===== src/rtl/pc_fetch_unit.sv =====
// Instruction-fetch stage: owns the PC, registers the fetched word for decode and
// freezes in HALT or FAULT until reset.
module pc_fetch_unit #(
  parameter logic [31:0] RESET_PC    = 32'h0000_0000,
  parameter int unsigned MEM_BYTES   = 128,
  parameter logic [5:0]  HALT_OPCODE = 6'b111111
) (
  input  logic        CLK,
  input  logic        Reset,
  input  logic        PCWrite,
  input  logic [1:0]  PCSrc,
  input  logic [15:0] Imm16,
  input  logic [25:0] JumpAddr,
  input  logic [31:0] RegAddr,
  input  logic [31:0] IDataIn,
  output logic [31:0] IAddr,
  output logic [31:0] Instr,
  output logic [31:0] InstrPC,
  output logic [31:0] LinkPC,
  output logic        InstrValid,
  output logic        Halted,
  output logic        Fault
);

  localparam logic [31:0] LastAddr = 32'(MEM_BYTES - 4);

  typedef enum logic [1:0] {StRun, StHalt, StFault} state_e;

  state_e      state_q, state_d;
  logic [31:0] pc_q, pc_d;
  logic [31:0] instr_q, instr_d;
  logic [31:0] instr_pc_q, instr_pc_d;
  logic        instr_valid_q, instr_valid_d;
  logic        halted_q, halted_d;
  logic        fault_q, fault_d;

  logic [31:0] seq_pc;
  logic [31:0] link_pc;
  logic [31:0] br_pc;
  logic [31:0] jmp_pc;
  logic [31:0] target;
  logic        target_bad;

  // Branch and jump targets are relative to the instruction being decoded, not the PC.
  always_comb begin
    seq_pc  = pc_q + 32'd4;
    link_pc = instr_pc_q + 32'd4;
    br_pc   = link_pc + {{14{Imm16[15]}}, Imm16, 2'b00};
    jmp_pc  = {link_pc[31:28], JumpAddr, 2'b00};
    unique case (PCSrc)
      2'b00:   target = seq_pc;
      2'b01:   target = br_pc;
      2'b10:   target = jmp_pc;
      2'b11:   target = RegAddr;
      default: target = seq_pc;
    endcase
    target_bad = (target[1:0] != 2'b00) || (target > LastAddr);
  end

  always_comb begin
    state_d       = state_q;
    pc_d          = pc_q;
    instr_d       = instr_q;
    instr_pc_d    = instr_pc_q;
    instr_valid_d = instr_valid_q;

    unique case (state_q)
      StRun: begin
        if (PCWrite) begin
          if (IDataIn[31:26] == HALT_OPCODE) begin
            instr_d       = IDataIn;
            instr_pc_d    = pc_q;
            instr_valid_d = 1'b1;
            state_d       = StHalt;
          end else if (PCSrc != 2'b00) begin
            // Redirect squashes the word at the current PC; no delay slot.
            instr_valid_d = 1'b0;
            if (target_bad) begin
              state_d = StFault;
            end else begin
              pc_d = target;
            end
          end else begin
            instr_d       = IDataIn;
            instr_pc_d    = pc_q;
            instr_valid_d = 1'b1;
            if (seq_pc > LastAddr) begin
              state_d = StFault;
            end else begin
              pc_d = seq_pc;
            end
          end
        end
      end
      default: instr_valid_d = 1'b0;
    endcase

    halted_d = (state_d == StHalt);
    fault_d  = (state_d == StFault);
  end

  always_ff @(posedge CLK) begin
    if (Reset) begin
      state_q       <= StRun;
      pc_q          <= RESET_PC;
      instr_q       <= 32'h0;
      instr_pc_q    <= 32'h0;
      instr_valid_q <= 1'b0;
      halted_q      <= 1'b0;
      fault_q       <= 1'b0;
    end else begin
      state_q       <= state_d;
      pc_q          <= pc_d;
      instr_q       <= instr_d;
      instr_pc_q    <= instr_pc_d;
      instr_valid_q <= instr_valid_d;
      halted_q      <= halted_d;
      fault_q       <= fault_d;
    end
  end

  assign IAddr      = pc_q;
  assign Instr      = instr_q;
  assign InstrPC    = instr_pc_q;
  assign LinkPC     = link_pc;
  assign InstrValid = instr_valid_q;
  assign Halted     = halted_q;
  assign Fault      = fault_q;

endmodule


===== config.mk =====
export PLATFORM = asap7
export DESIGN_NAME = pc_fetch_unit
export DESIGN_NICKNAME = d
export VERILOG_FILES = /design/src/rtl/pc_fetch_unit.sv
export SDC_FILE = /design/constraint.sdc
export NUM_CORES = 1
export LEC_CHECK = 0
export BUFFER_PORTS_ARGS = -buffer_cell BUFx2_ASAP7_75t_R
export CAP_MARGIN = 5
export CORE_MARGIN = 1.2
export CORE_UTILIZATION = 35
export CORNER = WC
export CTS_CLUSTER_SIZE = 12
export DETAILED_ROUTE_END_ITERATION = 12
export PLACE_DENSITY = 0.59
export SLEW_MARGIN = 20
export SYNTH_ARGS = -nofsm -noshare
export SYNTH_HDL_FRONTEND = slang
export SYNTH_SLANG_ARGS = --single-unit

===== constraint.sdc =====
# times in ps, capacitances in fF
create_clock -name CLK -period 1012 [get_ports CLK]
set_input_delay 50.6 -clock CLK [delete_from_list [all_inputs] [get_ports CLK]]
set_output_delay 50.6 -clock CLK [all_outputs]
set_load 1 [all_outputs]

===== asap7_excerpts/config.mk =====
# Excerpt of asap7/config.mk
# A value set with ?= is a default, which the design's own settings replace.
export DONT_USE_CELLS          = *x1p*_ASAP7* *xp*_ASAP7*
export DONT_USE_CELLS          += SDF* ICG*
export IO_PLACER_H             ?= M4
export IO_PLACER_V             ?= M5
export MIN_ROUTING_LAYER       ?= M2
export MIN_CLK_ROUTING_LAYER   ?= M4
export MAX_ROUTING_LAYER       ?= M7

===== asap7_excerpts/tech.lef =====
# Excerpt of asap7/lef/asap7_tech_1x_201209.lef
LAYER M2
  TYPE ROUTING ;
  DIRECTION HORIZONTAL ;
  WIDTH 0.018 ;
  PITCH 0.045 0.036 ;
END M2
LAYER M3
  TYPE ROUTING ;
  DIRECTION VERTICAL ;
  PITCH 0.036 ;
  WIDTH 0.018 ;
END M3
LAYER M4
  TYPE ROUTING ;
  DIRECTION HORIZONTAL ;
  PITCH 0.048 ;
  WIDTH 0.024 ;
END M4
LAYER M5
  TYPE ROUTING ;
  DIRECTION VERTICAL ;
  PITCH 0.048 ;
  WIDTH 0.024 ;
END M5
LAYER M6
  TYPE ROUTING ;
  DIRECTION HORIZONTAL ;
  PITCH 0.064 ;
  WIDTH 0.032 ;
END M6
LAYER M7
  TYPE ROUTING ;
  DIRECTION VERTICAL ;
  PITCH 0.064 ;
  WIDTH 0.032 ;
  TYPE ROUTING ;
  DIRECTION VERTICAL ;
END M7
# Excerpt of asap7/lef/asap7sc7p5t_28_R_1x_220121a.lef
SITE asap7sc7p5t
  CLASS CORE ;
  SIZE 0.054 BY 0.270 ;
END asap7sc7p5t

===== asap7_excerpts/setRC.tcl =====
# Excerpt of asap7/setRC.tcl
# kohm/um and fF/um, for estimates until the routed wires are extracted.
set_layer_rc -layer M2 -resistance 4.62311E-02 -capacitance 1.84542E-01
set_layer_rc -layer M3 -resistance 3.63251E-02 -capacitance 1.53955E-01
set_layer_rc -layer M4 -resistance 2.03083E-02 -capacitance 1.89434E-01
set_layer_rc -layer M5 -resistance 1.93005E-02 -capacitance 1.71593E-01
set_layer_rc -layer M6 -resistance 1.18619E-02 -capacitance 1.76146E-01
set_layer_rc -layer M7 -resistance 1.25311E-02 -capacitance 1.47030E-01
set_wire_rc -signal -resistance 3.23151E-02 -capacitance 1.73323E-01
set_wire_rc -clock -resistance 5.13971E-02 -capacitance 1.44549E-01

===== asap7_excerpts/cells.lib =====
/* Parts of the Liberty data used for synthesis and timing (excerpt, values as in the source). It
   holds, for a selection of cell families, the type with the most instances after synthesis of run
   1. It also covers part of the worst setup path after synthesis of run 1. Delay tables are given
   for some arcs of that path, cut to the rows and columns near its slews and loads. Where several
   tables fit an arc's edges, the slowest sets its delay; tables that set no delay on this path are
   left out. All files have the units and conditions of the first. Everything else is left out. */
/* asap7/lib/NLDM/asap7sc7p5t_INVBUF_RVT_SS_nldm_220122.lib.gz */
library (asap7sc7p5t_INVBUF_RVT_SS_nldm_211120) {
  delay_model : table_lookup;
  capacitive_load_unit (1,ff);
  leakage_power_unit : "1pW";
  time_unit : "1ps";
  voltage_unit : "1V";
  input_threshold_pct_fall : 50;
  input_threshold_pct_rise : 50;
  nom_temperature : 100;
  nom_voltage : 0.63;
  output_threshold_pct_fall : 50;
  output_threshold_pct_rise : 50;
  slew_lower_threshold_pct_fall : 10;
  slew_lower_threshold_pct_rise : 10;
  slew_upper_threshold_pct_fall : 90;
  slew_upper_threshold_pct_rise : 90;
  operating_conditions (PVT_0P63V_100C) {
    process : 1;
    temperature : 100;
    voltage : 0.63;
  }
  cell (BUFx2_ASAP7_75t_R) {
    area : 0.0729;
    leakage_power () {
      value : 1885.9;
    }
    pin (Y) {
      direction : output;
      function : "A";
    }
    pin (A) {
      direction : input;
      capacitance : 0.5065;
    }
  }
  cell (INVx1_ASAP7_75t_R) {
    area : 0.04374;
    leakage_power () {
      value : 707.158;
    }
    pin (Y) {
      direction : output;
      function : "!A";
    }
    pin (A) {
      direction : input;
      capacitance : 0.578766;
    }
  }
}
/* asap7/lib/NLDM/asap7sc7p5t_SEQ_RVT_SS_nldm_220123.lib */
library (asap7sc7p5t_SEQ_RVT_SS_nldm_220123) {
  lu_table_template (delay_template_7x7) {
    variable_1 : input_net_transition;
    variable_2 : total_output_net_capacitance;
  }
  cell (DFFHQNx1_ASAP7_75t_R) {
    area : 0.2916;
    pin (QN) {
      direction : output;
      function : "IQN";
      timing () {
        related_pin : "CLK";
        timing_sense : non_unate;
        timing_type : rising_edge;
        cell_fall (delay_template_7x7) {
          index_1 ("5, 10, 20");
          index_2 ("2.88, 5.76");
          values ( \
            "90.3294, 109.369", \
            "92.1511, 111.196", \
            "95.7604, 114.813" \
          );
        }
      }
    }
    pin (CLK) {
      direction : input;
      capacitance : 0.446638;
    }
    pin (D) {
      direction : input;
      capacitance : 0.524726;
    }
    ff (IQN,IQNN) {
      clocked_on : "CLK";
      next_state : "!D";
    }
  }
}
/* asap7/lib/NLDM/asap7sc7p5t_SIMPLE_RVT_SS_nldm_211120.lib.gz */
library (asap7sc7p5t_SIMPLE_RVT_SS_nldm_211120) {
  lu_table_template (delay_template_7x7_x1) {
    variable_1 : input_net_transition;
    variable_2 : total_output_net_capacitance;
  }
  cell (NAND2x1_ASAP7_75t_R) {
    area : 0.08748;
    leakage_power () {
      value : 1019.9;
    }
    pin (Y) {
      direction : output;
      function : "(!A) + (!B)";
    }
    pin (A) {
      direction : input;
      capacitance : 0.924899;
    }
    pin (B) {
      direction : input;
      capacitance : 0.924444;
    }
  }
  cell (NAND2x2_ASAP7_75t_R) {
    area : 0.1458;
    pin (Y) {
      direction : output;
      function : "(!A) + (!B)";
      timing () {
        related_pin : "A";
        timing_sense : negative_unate;
        timing_type : combinational;
        cell_fall (delay_template_7x7_x1) {
          index_1 ("20, 40");
          index_2 ("5.76, 11.52");
          values ( \
            "24.353, 37.0428", \
            "29.5477, 42.3954" \
          );
        }
      }
    }
    pin (A) {
      direction : input;
      capacitance : 1.79122;
    }
    pin (B) {
      direction : input;
      capacitance : 1.91095;
    }
  }
  cell (OR4x1_ASAP7_75t_R) {
    area : 0.10206;
    pin (Y) {
      direction : output;
      function : "(A) + (B) + (C) + (D)";
      timing () {
        related_pin : "B";
        timing_sense : positive_unate;
        timing_type : combinational;
        cell_fall (delay_template_7x7_x1) {
          index_1 ("40, 80");
          index_2 ("2.88, 5.76");
          values ( \
            "76.6712, 93.4106", \
            "84.7357, 101.497" \
          );
        }
      }
    }
    pin (A) {
      direction : input;
      capacitance : 0.553988;
    }
    pin (B) {
      direction : input;
      capacitance : 0.50988;
    }
    pin (C) {
      direction : input;
      capacitance : 0.505853;
    }
    pin (D) {
      direction : input;
      capacitance : 0.524946;
    }
  }
  cell (XNOR2x1_ASAP7_75t_R) {
    area : 0.17496;
    pin (Y) {
      direction : output;
      function : "(A * B) + (!A * !B)";
      timing () {
        related_pin : "B";
        timing_sense : positive_unate;
        timing_type : combinational;
        when : "A";
        cell_rise (delay_template_7x7_x1) {
          index_1 ("40, 80");
          index_2 ("0.72, 1.44");
          values ( \
            "36.5161, 39.725", \
            "44.2024, 47.5741" \
          );
        }
      }
    }
    pin (A) {
      direction : input;
      capacitance : 1.3931;
    }
    pin (B) {
      direction : input;
      capacitance : 1.40192;
    }
  }
}

# == Word level (Yosys, flattened, before mapping) ==
# Cells that the tools add are included.
# W data, S select, Z words.
# classes
n_addsub,3
n_lt_le_gt_ge,2
n_eq_ne,9
mux,16
n_bitwise,2
n_reduce_logical,8
# op_table
op,count
$mux W32,7
$pmux W32 S4,1
$add A32 B3 Y32 const B,2
$gt A32 B7 Y1 const B,2
$add A32 B32 Y32,1
$mux W2,6
$eq A2 B2 Y1 const B,3
$eq A6 B6 Y1 const B,1
$ne A2 B2 Y1 const B,3
$reduce_and A5 Y1,1
$eq A2 B1 Y1 const B,2
$logic_not A2 Y1,2
$reduce_bool A2 Y1,2
$reduce_and A3 Y1,1
$mux W1,2
$not A1 Y1,2
$reduce_or A2 Y1,1
$logic_or A1 B1 Y1,1
# word_totals
regBits,101
inputBits,111
output_inout_bits,131
word_cells,47

# == Longest topological paths before layout ==
# Gate-level depths: netlist of run 1.
# logic_depth
ltp_word,11
mapped_depth,20
ltp_nobuf,17

# == Worst setup path before layout of run 1 ==
# No wires, ideal clock.
# synth_path
kind,flip-flop to flip-flop
start,"register pc_q[2], in the netlist IAddr[2]"
end,"register pc_q[26], in the netlist IAddr[26]"
setup_ps,10.9
t_arrival_ps,943.6
required_ps,1001.1
path_slack_ps,57.5
path_stages_with_launch,17
n_path_buf,2
period_less_slack_ps,954.5
cell_sequence,DFFHQNx1 > OR5x1 > BUFx3 > OR4x1 > OR4x1 > OR4x1 > NOR2x1 > XNOR2x1 > AND3x1 > OA211x2 > AND5x1 > AND5x1 > AND5x2 > NAND2x2 > NAND3x2 > BUFx12f > NOR2x2
# synth_between
elab_chain_len,6
word_cells_on_any_way,11
classes_between,add/sub (1); order compare (2); eq/ne (2); mux (4); reduce/logical (2)
# synth_lines
item,line_no,text
from (decl),30,"logic [31:0] pc_q, pc_d;"
from (signal assigned),113,pc_q <= pc_d;
$add A32 B3 Y32 (*),46,seq_pc = pc_q + 32'd4;
$pmux W32 S4,50,unique case (PCSrc)
$gt A32 B7 Y1,57,target_bad = (target[1:0] != 2'b00) || (target > LastAddr);
$logic_or A1 B1 Y1,57,
$ne A2 B2 Y1 (no line),--,
$reduce_and A5 Y1 (no line),--,
# Every way passes the cells marked *; elsewhere a longest branch is shown, timed or not. The select of a mux whose other input is x is not followed.
# A chain may end at the register's enable or synchronous reset.

# == Worst setup path in the final report of run 1 ==
# layout_path
start,"register instr_pc_q[3], in the netlist InstrPC[3]"
end,"register pc_q[31], in the netlist IAddr[31]"
# layout_between
elab_chain_len,7
word_cells_on_any_way,9
classes_between,add/sub (2); order compare (1); eq/ne (1); mux (3); reduce/logical (2)
# layout_lines
item,line_no,text
from (decl),32,"logic [31:0] instr_pc_q, instr_pc_d;"
from (signal assigned),115,instr_pc_q <= instr_pc_d;
$add A32 B3 Y32 (*),47,link_pc = instr_pc_q + 32'd4;
$add A32 B32 Y32,48,"br_pc = link_pc + {{14{Imm16[15]}}, Imm16, 2'b00};"
$pmux W32 S4 (*),50,
$gt A32 B7 Y1,57,
$logic_or A1 B1 Y1,57,
$ne A2 B2 Y1 (no line),--,
$reduce_and A5 Y1 (no line),--,
# Marked as above.

# == Use of the excerpt's cells after synthesis of run 1 ==
# synth_cells_by_type
lib_cell,count,total_area_um2
BUFx2,130,9.477
INVx1,124,5.424
NAND2x1,109,9.535
DFFHQNx1,101,29.452
OR4x1,30,3.062
XNOR2x1,2,0.350
NAND2x2,1,0.146
types not in the excerpt (41),700,80.671
total,1197,138.116

# == Cell delays on the worst setup path before layout of run 1 ==
# No wires, ideal clock.
# synth_path_start
kind,flip-flop to flip-flop
launch_clk_at_ps,0.0
# synth_path_arcs
lib_cell,arc,edge_in_out,input_transition_ps,load_fF,arc_delay_ps
DFFHQNx1,CLK -> QN,rise -> fall,0.0,4.47,99.0
OR5x1,A -> Y,fall -> fall,69.7,0.59,70.9
BUFx3,A -> Y,fall -> fall,25.2,4.19,37.8
OR4x1,C -> Y,fall -> fall,21.6,3.96,81.7
OR4x1,B -> Y,fall -> fall,55.1,3.79,85.0
OR4x1,C -> Y,fall -> fall,53.4,3.64,85.2
NOR2x1,B -> Y,fall -> rise,51.9,1.92,32.7
XNOR2x1,B -> Y,rise -> rise,43.1,0.55,36.3
AND3x1,A -> Y,rise -> rise,25.9,0.48,36.2
OA211x2,A2 -> Y,rise -> rise,17.2,0.47,36.4
AND5x1,E -> Y,rise -> rise,16.4,0.43,59.2
AND5x1,D -> Y,rise -> rise,21.5,0.87,62.5
AND5x2,E -> Y,rise -> rise,27.5,2.30,66.4
NAND2x2,A -> Y,rise -> fall,31.6,6.65,29.3
NAND3x2,B -> Y,fall -> rise,41.1,9.13,56.4
BUFx12f,A -> Y,rise -> rise,90.6,19.27,52.7
NOR2x2,B -> Y,rise -> fall,32.8,0.52,15.9
# synth_path_end
t_arrival_ps,943.6
required_ps,1001.1
path_slack_ps,57.5

==> results_dict.tcl, run 1 <==
set metrics [dict create \
    drive_gt1_frac 0.490 \
    power_switching_mw 0.0790 \
    synth_cell_types 48 \
    avgSynthCellArea_um2 0.115 \
    io_pins 242 \
    synth_warnings 1 \
    min_period_over_period 0.971 \
    ant_nets 0 \
    clkTransAtPathRegs_ps 54 \
    p_leak_nw 2090 \
    synth_nets 1309 \
    arrival_ps 1080 \
    dieHeight_um 22.3 \
    crit_slowest_cell "DFFHQNx1" \
    drt_first_pass_iters 3 \
    layout_common_cells "BUFx2 (319), INVx1 (123), NAND2x1 (109)" \
    layoutNonFillerInstCount 1540 \
    critPathKind "reg2reg" \
    io_buffers 241 \
    cts_root_buf "BUFx4" \
    grt_pass1_wl_mm 5.86 \
    gp_congestion 0.574 \
    path_cells "BUFx2 -> NOR2x1 -> XNOR2x2 -> FAx1 -> INVx1 -> AOI221x1 -> OA33x2 -> OAI21x1 -> AO211x2 -> AO21x2 -> OR3x1 -> AND5x1 -> AND5x1 -> AND5x2 -> NAND2x2 -> NAND3x2 -> BUFx10 -> NOR2x1" \
    cts_buffers 9 \
    rsz0062_at_grt "false" \
    ys.flop_type "DFFHQNx1" \
    num_rows 73 \
    cts_setup_buffers 0 \
    finalWorstSetupSlack_ps 29.1 \
    syn-instance-count 1197 \
    dp_hpwl_mm 3.18 \
    core_area_um2 391 \
    grt_pass1_vias 10500 \
    switching_share 0.323 \
    synth_seq_area_share 0.213 \
    fin_crit_ps 983 \
    pre_cts_ws_ps 29.5 \
    tightestPinTransition_ps 228 \
    antenna_cells 0 \
    design_area_um2 158 \
    fin_skew_ps 10.5 \
    critical_path.max_stage_delay_ps 88 \
    drc 0 \
    yosys_register_bits 101 \
    fp.dieArea_um2 496 \
    wire_per_inst_um 2.56 \
    relSlewSlack 0.287 \
    start_util 0.354 \
    grt_max_degree 69 \
    end_kind "flop" \
    wl_mm 3.94 \
    power.share.sequential 0.414 \
    clock-sinks 101 \
    startpoint_type "flop" \
    clkPwrFrac 0.239 \
    hold_path.class "in2reg" \
    run_status "completed" \
    async_flop_share 0 \
    nFillCells 2019 \
    ctsHtreeMaxLevel 3 \
    dp_cells 1488 \
    via_count 11600 \
    whs_ps 10.3 \
    drv_slew 0 \
    p_comb_frac 0.347 \
    grt-ovfl-total 0 \
    fin_nets 1501 \
    finalSetupTns_ps 0 \
    viasPerCell 7.52 \
    clk_latency_ps 103 \
    drv_cap 0 \
    power_density_mw_per_mm2 1550 \
    setup_viol 0 \
    syn-cell-area_um2 138 \
    cts_tree "built" \
    max_freq_mhz 1020 \
    p_int_mw 0.163 \
    fp.dieW_um 22.3 \
    drt_iter0_markers 300 \
    synthToLayoutAreaGrowth_pct 14.3 \
    final_common_cell "BUFx2" \
    worst_ir_drop_vdd_mv 0.592 \
    place_area_um2 153 \
    crit_required_ps 1109 \
    hold_viol 0 \
    critPathMaxFanout 18 \
    cts_buffer_depth 2 \
    grtUsageTotal 0.0919 \
]
[routing by layer]
layer | vias up | wire (µm) | track usage
M4 | 140 | 380 | 0.0331
M5 | 2 | 120 | 0.0224
M1 | 4473 | - | -
M3 | 670 | 1910 | 0.188
M2 | 6300 | 1530 | 0.201
M6 | 0 | 0 | 0
M7 | - | 0 | 0
[through the flow]
stage	utilization	power, mW
3_5_place_dp	0.391	0.188
5_1_grt	0.404	0.252
2_1_floorplan	-	0.171
3_3_place_gp	0.391	0.188
4_1_cts	0.404	0.245
6_report	0.404	0.245
[state kept, by name (all words and copies together), names as in the netlist]
signal and flops:
IAddr 32, InstrPC 32, Instr 32, state_q 2
Fault 1, Halted 1, InstrValid 1
[synthesized netlist by cell type (11+ instances only)]
cell / count / share of area
AND2x2: 52 / 0.033
OA21x2: 39 / 0.029
XNOR2x2: 73 / 0.085
AO21x1: 49 / 0.031
OA211x2: 90 / 0.076
AND3x1: 44 / 0.028
OR3x1: 54 / 0.034
AND4x1: 20 / 0.015
OR4x1: 30 / 0.022
BUFx2: 130 / 0.069
INVx1: 124 / 0.039
DFFHQNx1: 101 / 0.21
NOR2x2: 20 / 0.021
NOR2x1: 46 / 0.029
AOI21x1: 11 / 0.0093
AOI22x1: 14 / 0.015
OR5x1: 12 / 0.010
NAND2x1: 109 / 0.069
AND5x1: 11 / 0.0093
OR2x2: 31 / 0.020
OAI21x1: 31 / 0.026
[worst max-delay path, delay by kind of cell, from the launching register on]
family	cells	cell delay [ps]
and+or+nand+nor	8	376
AOI/OAI and AO/OA	5	240
buffers and inverters	3	156
DFF	1	88
xor gates and xnor gates	1	60
adders and majority gates	1	41
[power groups by stage]
stage                     Sequential [mW]  Clock, mW  Combinational (mW)
after floorplan                     0.104          0              0.0669
after global placement              0.105          0              0.0824
after detailed placement            0.105          0              0.0824
after CTS                           0.101     0.0590              0.0846
after global routing                0.102     0.0618              0.0886
final                               0.101     0.0585              0.0848
[final timing paths]
path                            from                endpoint  slack [ps]  cells after the start
max          InstrPC[3]$_SDFFE_PP0P_  IAddr[31]$_SDFFE_PP0P_          29                     18
min                      JumpAddr[2]   IAddr[4]$_SDFFE_PP0P_          10                      4
max reg2reg  InstrPC[3]$_SDFFE_PP0P_  IAddr[31]$_SDFFE_PP0P_          29                     18
min reg2reg   IAddr[31]$_SDFFE_PP0P_  IAddr[31]$_SDFFE_PP0P_          86                      1
[cell type report]
type | instances | area (µm²) | area share
multi-input combinational | 826 | 92.1 | 0.583
sequential | 101 | 29.5 | 0.187
inverter | 126 | 5.55 | 0.0352
timing repair buffer | 325 | 24.0 | 0.152
clock inverter | 4 | 1.11 | 0.00702
tap | 146 | 4.26 | 0.0270
clock buffer | 12 | 1.44 | 0.00914
[what timing repair did]
action                                  4_1_cts  5_1_grt
resized for setup                             0        6
hold buffers                                 35        1
hold endpoints to repair                     35        1
endpoints found under the setup margin        0       25
[cell families (layout without fill, tap and decap cells)]
| group | Yosys count | in the layout | synth area share |
|---|---|---|---|
| DFF | 101 | 101 | 0.213 |
| buffers and inverters | 270 | 467 | 0.121 |
| and+or+nand+nor | 449 | 449 | 0.315 |
| xor gates and xnor gates | 83 | 83 | 0.0966 |
| adders and majority gates | 7 | 7 | 0.00718 |
| AOI/OAI and AO/OA | 287 | 287 | 0.247 |
No activity file was read; power rests on OpenSTA's default activity.
==> inputs of run 2 (changes only) <==
--- a/config.mk
+++ b/config.mk
@@ -7,12 +7,15 @@
 export LEC_CHECK = 0
 export BUFFER_PORTS_ARGS = -buffer_cell BUFx2_ASAP7_75t_R
 export CAP_MARGIN = 5
+export CELL_PAD_IN_SITES_DETAIL_PLACEMENT = 1
+export CELL_PAD_IN_SITES_GLOBAL_PLACEMENT = 1
 export CORE_MARGIN = 1.2
 export CORE_UTILIZATION = 35
 export CORNER = WC
+export CTS_BUF_LIST = BUFx4_ASAP7_75t_R BUFx8_ASAP7_75t_R
 export CTS_CLUSTER_SIZE = 12
 export DETAILED_ROUTE_END_ITERATION = 12
-export PLACE_DENSITY = 0.59
+export PLACE_DENSITY = 0.72
 export SLEW_MARGIN = 20
 export SYNTH_ARGS = -nofsm -noshare
 export SYNTH_HDL_FRONTEND = slang
==> results_dict.tcl, run 2 (synthesis results as in run 1) <==
set metrics [dict create \
    fp.dieW_um 22.3 \
    io_pins 242 \
    hold_viol 0 \
    grtUsageTotal 0.0980 \
    dieHeight_um 22.3 \
    grt-ovfl-total 0 \
    ant_nets 0 \
    switching_share 0.320 \
    p_int_mw 0.162 \
    drive_gt1_frac 0.492 \
    cts_tree "built" \
    tightestPinTransition_ps 237 \
    gp_congestion 0.598 \
    power.share.sequential 0.421 \
    startpoint_type "flop" \
    power_density_mw_per_mm2 1520 \
    core_area_um2 391 \
    min_period_over_period 0.971 \
    wire_per_inst_um 2.69 \
    drv_cap 0 \
    io_buffers 241 \
    worst_ir_drop_vdd_mv 0.618 \
    wl_mm 4.15 \
    drc 0 \
    nFillCells 2591 \
    drv_slew 0 \
    clock-sinks 101 \
    arrival_ps 1076 \
    clk_latency_ps 101 \
    clkPwrFrac 0.222 \
    clkTransAtPathRegs_ps 46 \
    p_comb_frac 0.357 \
    critPathMaxFanout 14 \
    dp_cells 1488 \
    drt_first_pass_iters 4 \
    relSlewSlack 0.258 \
    synthToLayoutAreaGrowth_pct 14.4 \
    max_freq_mhz 1020 \
    layout_common_cells "BUFx2 (317), INVx1 (122), NAND2x1 (108)" \
    cts_buffers 9 \
    fin_crit_ps 983 \
    design_area_um2 158 \
    power_switching_mw 0.0769 \
    start_util 0.354 \
    end_kind "flop" \
    layoutNonFillerInstCount 1541 \
    drt_iter0_markers 250 \
    cts_setup_buffers 0 \
    cts_root_buf "BUFx4" \
    final_common_cell "BUFx2" \
    finalSetupTns_ps 0 \
    grt_pass1_wl_mm 6.25 \
    grt_pass1_vias 11100 \
    fin_nets 1502 \
    cts_buffer_depth 2 \
    hold_path.class "in2reg" \
    p_leak_nw 2110 \
    ctsHtreeMaxLevel 3 \
    antenna_cells 0 \
    dp_hpwl_mm 3.31 \
    fp.dieArea_um2 496 \
    crit_required_ps 1105 \
    place_area_um2 153 \
    num_rows 73 \
    fin_skew_ps 8.93 \
    rsz0062_at_grt "false" \
    grt_max_degree 105 \
    setup_viol 0 \
    viasPerCell 7.55 \
    run_status "completed" \
    critPathKind "reg2reg" \
    via_count 11600 \
]
[run 2: changes by cell type in the layout (fill, tap and decap cells not counted), moves of 2 or more]
cell / change
INVx4: +2
INVx5: +2
BUFx2: -2
BUFx6f: +2
BUFx10: -3
BUFx8: +2
[run 2: path summary, 6_finish.rpt]
check                           from                endpoint  slack (ps)  cells after the start
max          InstrPC[5]$_SDFFE_PP0P_  IAddr[27]$_SDFFE_PP0P_          29                     16
min                       RegAddr[2]   IAddr[2]$_SDFFE_PP0P_          11                      4
max reg2reg  InstrPC[5]$_SDFFE_PP0P_  IAddr[27]$_SDFFE_PP0P_          29                     16
min reg2reg   IAddr[31]$_SDFFE_PP0P_  IAddr[31]$_SDFFE_PP0P_          87                      1
[run 2: layout make-up]
type,instances,area [µm²],share of cell area
clock buffers,12,1.37,0.00867
inverters,126,5.57,0.0352
clock inverters,4,0.379,0.00240
repair buffers,326,24.9,0.157
flip-flops and latches,101,29.5,0.186
multi-input cells,826,92.2,0.583
well taps,146,4.26,0.0269
[run 2: stage by stage]
| step | utilization | power (mW) | setup WS (ps) | hold WS [ps] |
|---|---|---|---|---|
| global route | 0.405 | 0.249 | 4.08 | 3.97 |
| floorplan | - | 0.171 | 57.5 | 80.2 |
| detailed placement | 0.391 | 0.188 | 20.9 | 87.6 |
| finish | 0.405 | 0.241 | 29.1 | 10.8 |
| CTS | 0.402 | 0.241 | 11.7 | 3.26 |
| global placement | 0.391 | 0.188 | 25.4 | 86.7 |
[run 2: repair_timing]
action / 4_1_cts / 5_1_grt
hold endpoints to repair: 34 / 1
endpoints found under the setup margin: 0 / 26
gates resized for setup: 0 / 9
hold buffers: 34 / 1
[run 2: power groups by stage]
stage	clock [mW]	sequential [mW]	combinational, mW
after floorplan	0	0.104	0.0669
final	0.0535	0.101	0.0859
after global routing	0.0574	0.102	0.0899
after detailed placement	0	0.105	0.0830
after global placement	0	0.105	0.0827
after CTS	0.0543	0.101	0.0852
[run 2: metal layers]
metal  track usage  wire length, µm  vias to the layer above
M7               0                0                        -
M6               0                2                        0
M5          0.0265              168                        2
M4          0.0398              387                      164
M3           0.202             2030                      640
M2           0.207             1550                     6357
M1               -                -                     4475
[run 2: critical path, stage by stage, from the launching register on]
cell,delay (ps)
DFFHQNx1,88
OR4x1,79
BUFx2,70
OR3x2,88
AO22x1,50
AO221x1,55
AO21x1,41
AO221x1,56
OA211x2,63
OAI21x1,20
AND5x1,62
AND5x1,64
AND5x2,71
NAND2x2,23
NAND3x2,53
BUFx12f,56
NOR2x2,19
==> inputs of run 3 (changes only) <==
--- a/config.mk
+++ b/config.mk
@@ -15,6 +15,8 @@
 export CTS_BUF_LIST = BUFx4_ASAP7_75t_R BUFx8_ASAP7_75t_R
 export CTS_CLUSTER_SIZE = 12
 export DETAILED_ROUTE_END_ITERATION = 12
+export GPL_ROUTABILITY_DRIVEN = 0
+export GPL_TIMING_DRIVEN = 0
 export PLACE_DENSITY = 0.72
 export SLEW_MARGIN = 20
 export SYNTH_ARGS = -nofsm -noshare
==> results_dict.tcl, run 3 (synthesis results as in run 1) <==
set metrics [dict create \
    io_pins 242 \
    p_leak_nw 2250 \
    grt_pass1_wl_mm 6.36 \
    cts_root_buf "BUFx4" \
    pre_cts_ws_ps -30.7 \
    place_area_um2 160 \
    drc 0 \
    cts_tree "built" \
    relSlewSlack 0.567 \
    drive_gt1_frac 0.521 \
    wl_m3_mm 2.13 \
    ff2ff_path_depth 17 \
    drt_first_pass_iters 4 \
    viasPerCell 7.39 \
    nFillCells 2710 \
    r2r-end "IAddr[2]$_SDFFE_PP0P_" \
    hold_path.class "in2reg" \
    finalWorstSetupSlack_ps 12.0 \
    wl_m4_um 344 \
    synthToLayoutAreaGrowth_pct 18.7 \
    m2_length_mm 1.65 \
    fp.dieW_um 22.3 \
    layout_common_cells "BUFx2 (387), INVx1 (123), NAND2x1 (109)" \
    fin_crit_ps 1000 \
    timing.rr.start "InstrPC[2]$_SDFFE_PP0P_" \
    hold_viol 0 \
    design_area_um2 164 \
    min_path_cells 4 \
    start_util 0.354 \
    setup_viol 0 \
    final_core_util 0.420 \
    tightestPinTransition_ps 138 \
    dp_hpwl_mm 3.55 \
    power_density_mw_per_mm2 1460 \
    cts_buffers 9 \
    drv_cap 0 \
    finalSetupTns_ps 0 \
    fin_skew_ps 8.61 \
    clock-sinks 101 \
    wl_mm 4.28 \
    antenna_cells 0 \
    grtUsageTotal 0.101 \
    startpoint_type "flop" \
    end_kind "flop" \
    drv_slew 0 \
    hold_end "IAddr[2]$_SDFFE_PP0P_" \
    grt-ovfl-total 0 \
    critPathMaxFanout 7 \
    drt_iter0_markers 223 \
    final_common_cell "BUFx2" \
    max_freq_mhz 1000 \
    run_status "completed" \
    fin_nets 1584 \
    worst_ir_drop_vdd_mv 0.588 \
    via_count 12000 \
    grt_max_degree 17 \
    critPathKind "reg2reg" \
    dieHeight_um 22.3 \
    num_rows 73 \
    clk_latency_ps 102 \
    cts_buffer_depth 2 \
    arrival_ps 1078 \
    power_mw 0.240 \
    clkTransAtPathRegs_ps 45 \
    min_from "RegAddr[2]" \
    fp.dieArea_um2 496 \
    r2r_slack_ps 12 \
    io_buffers 237 \
    grt_pass1_vias 11400 \
    ant_nets 0 \
    wire_per_inst_um 2.64 \
    crit_required_ps 1090 \
    core_area_um2 391 \
    ctsHtreeMaxLevel 3 \
    min_period_over_period 0.988 \
]
run 3: cell count changes in the layout (fill, tap and decap cells not counted), sizes merged:
cell	before	now
BUF	338	418
INV	130	132
run 3: worst max path at each step:
stage | cells past startpoint | start | slack, ps | endpoint
final | 17 | InstrPC[2]$_SDFFE_PP0P_ | 12 | IAddr[2]$_SDFFE_PP0P_
after global routing | 18 | InstrPC[8]$_SDFFE_PP0P_ | -0.8 | IAddr[2]$_SDFFE_PP0P_
after CTS | 17 | InstrPC[4]$_SDFFE_PP0P_ | 4 | IAddr[2]$_SDFFE_PP0P_
after detailed placement | 16 | IAddr[3]$_SDFFE_PP0P_ | -31 | IAddr[30]$_SDFFE_PP0P_
after global placement | 17 | InstrPC[4]$_SDFFE_PP0P_ | -26 | IAddr[23]$_SDFFE_PP0P_
after floorplan | 16 | IAddr[2]$_SDFFE_PP0P_ | 58 | IAddr[26]$_SDFFE_PP0P_
run 3: through the flow:
step	hold WS, ps	instances
final	10.2	1623
after global routing	2.17	1623
after CTS	4.05	1611
after detailed placement	91.6	1580
after global placement	87.9	1580
after floorplan	80.2	1197
run 3: per-layer routing:
layer  GRT usage  vias to the layer above  part of all wire
M5        0.0268                        0             0.037
M7             0                        -                 0
M6             0                        0                 0
M3         0.212                      602              0.50
M1             -                     4636                 -
M4        0.0348                      168             0.080
M2         0.214                     6586              0.39
run 3: area by class of cell:
cell class | instances | area, µm² | area share
multi-input cells | 826 | 92.5 | 0.564
flip-flops and latches | 101 | 29.5 | 0.180
repair buffers | 264 | 19.4 | 0.119
plain buffers | 144 | 11.2 | 0.0685
inverters | 126 | 5.55 | 0.0339
well taps | 146 | 4.26 | 0.0260
clock buffers | 10 | 1.02 | 0.00623
clock inverters | 6 | 0.467 | 0.00285
run 3: critical path, stage by stage, from the launching register on:
cell and delay [ps]:
DFFHQNx1 88, BUFx2 39, OR4x2 92, OR4x1 78, BUFx6f 40, OR3x2 70
OR4x1 77, XNOR2x1 49, AO21x1 41, NAND2x1 16, OA211x2 44, AND5x1 65
AND5x1 66, AND5x2 72, NAND2x2 30, BUFx3 38, AO221x1 51, OAI21x1 14
run 3: repair_timing:
item / in CTS / in global routing
pin swaps: 4 / 9
hold buffers: 3 / 0
setup buffers: 11 / 12
endpoints found under the hold margin: 4 / 0
gates cloned: 1 / 0
gates resized for setup: 7 / 8
endpoints found under the setup margin: 23 / 29
run 3: power breakdown:
| part | switching (mW) | internal, mW | total (mW) |
|---|---|---|---|
| Sequential | 0.00291 | 0.0976 | 0.101 |
| Clock | 0.0326 | 0.0160 | 0.0487 |
| Combinational | 0.0427 | 0.0456 | 0.0903 |
| Total | 0.0782 | 0.159 | 0.240 |
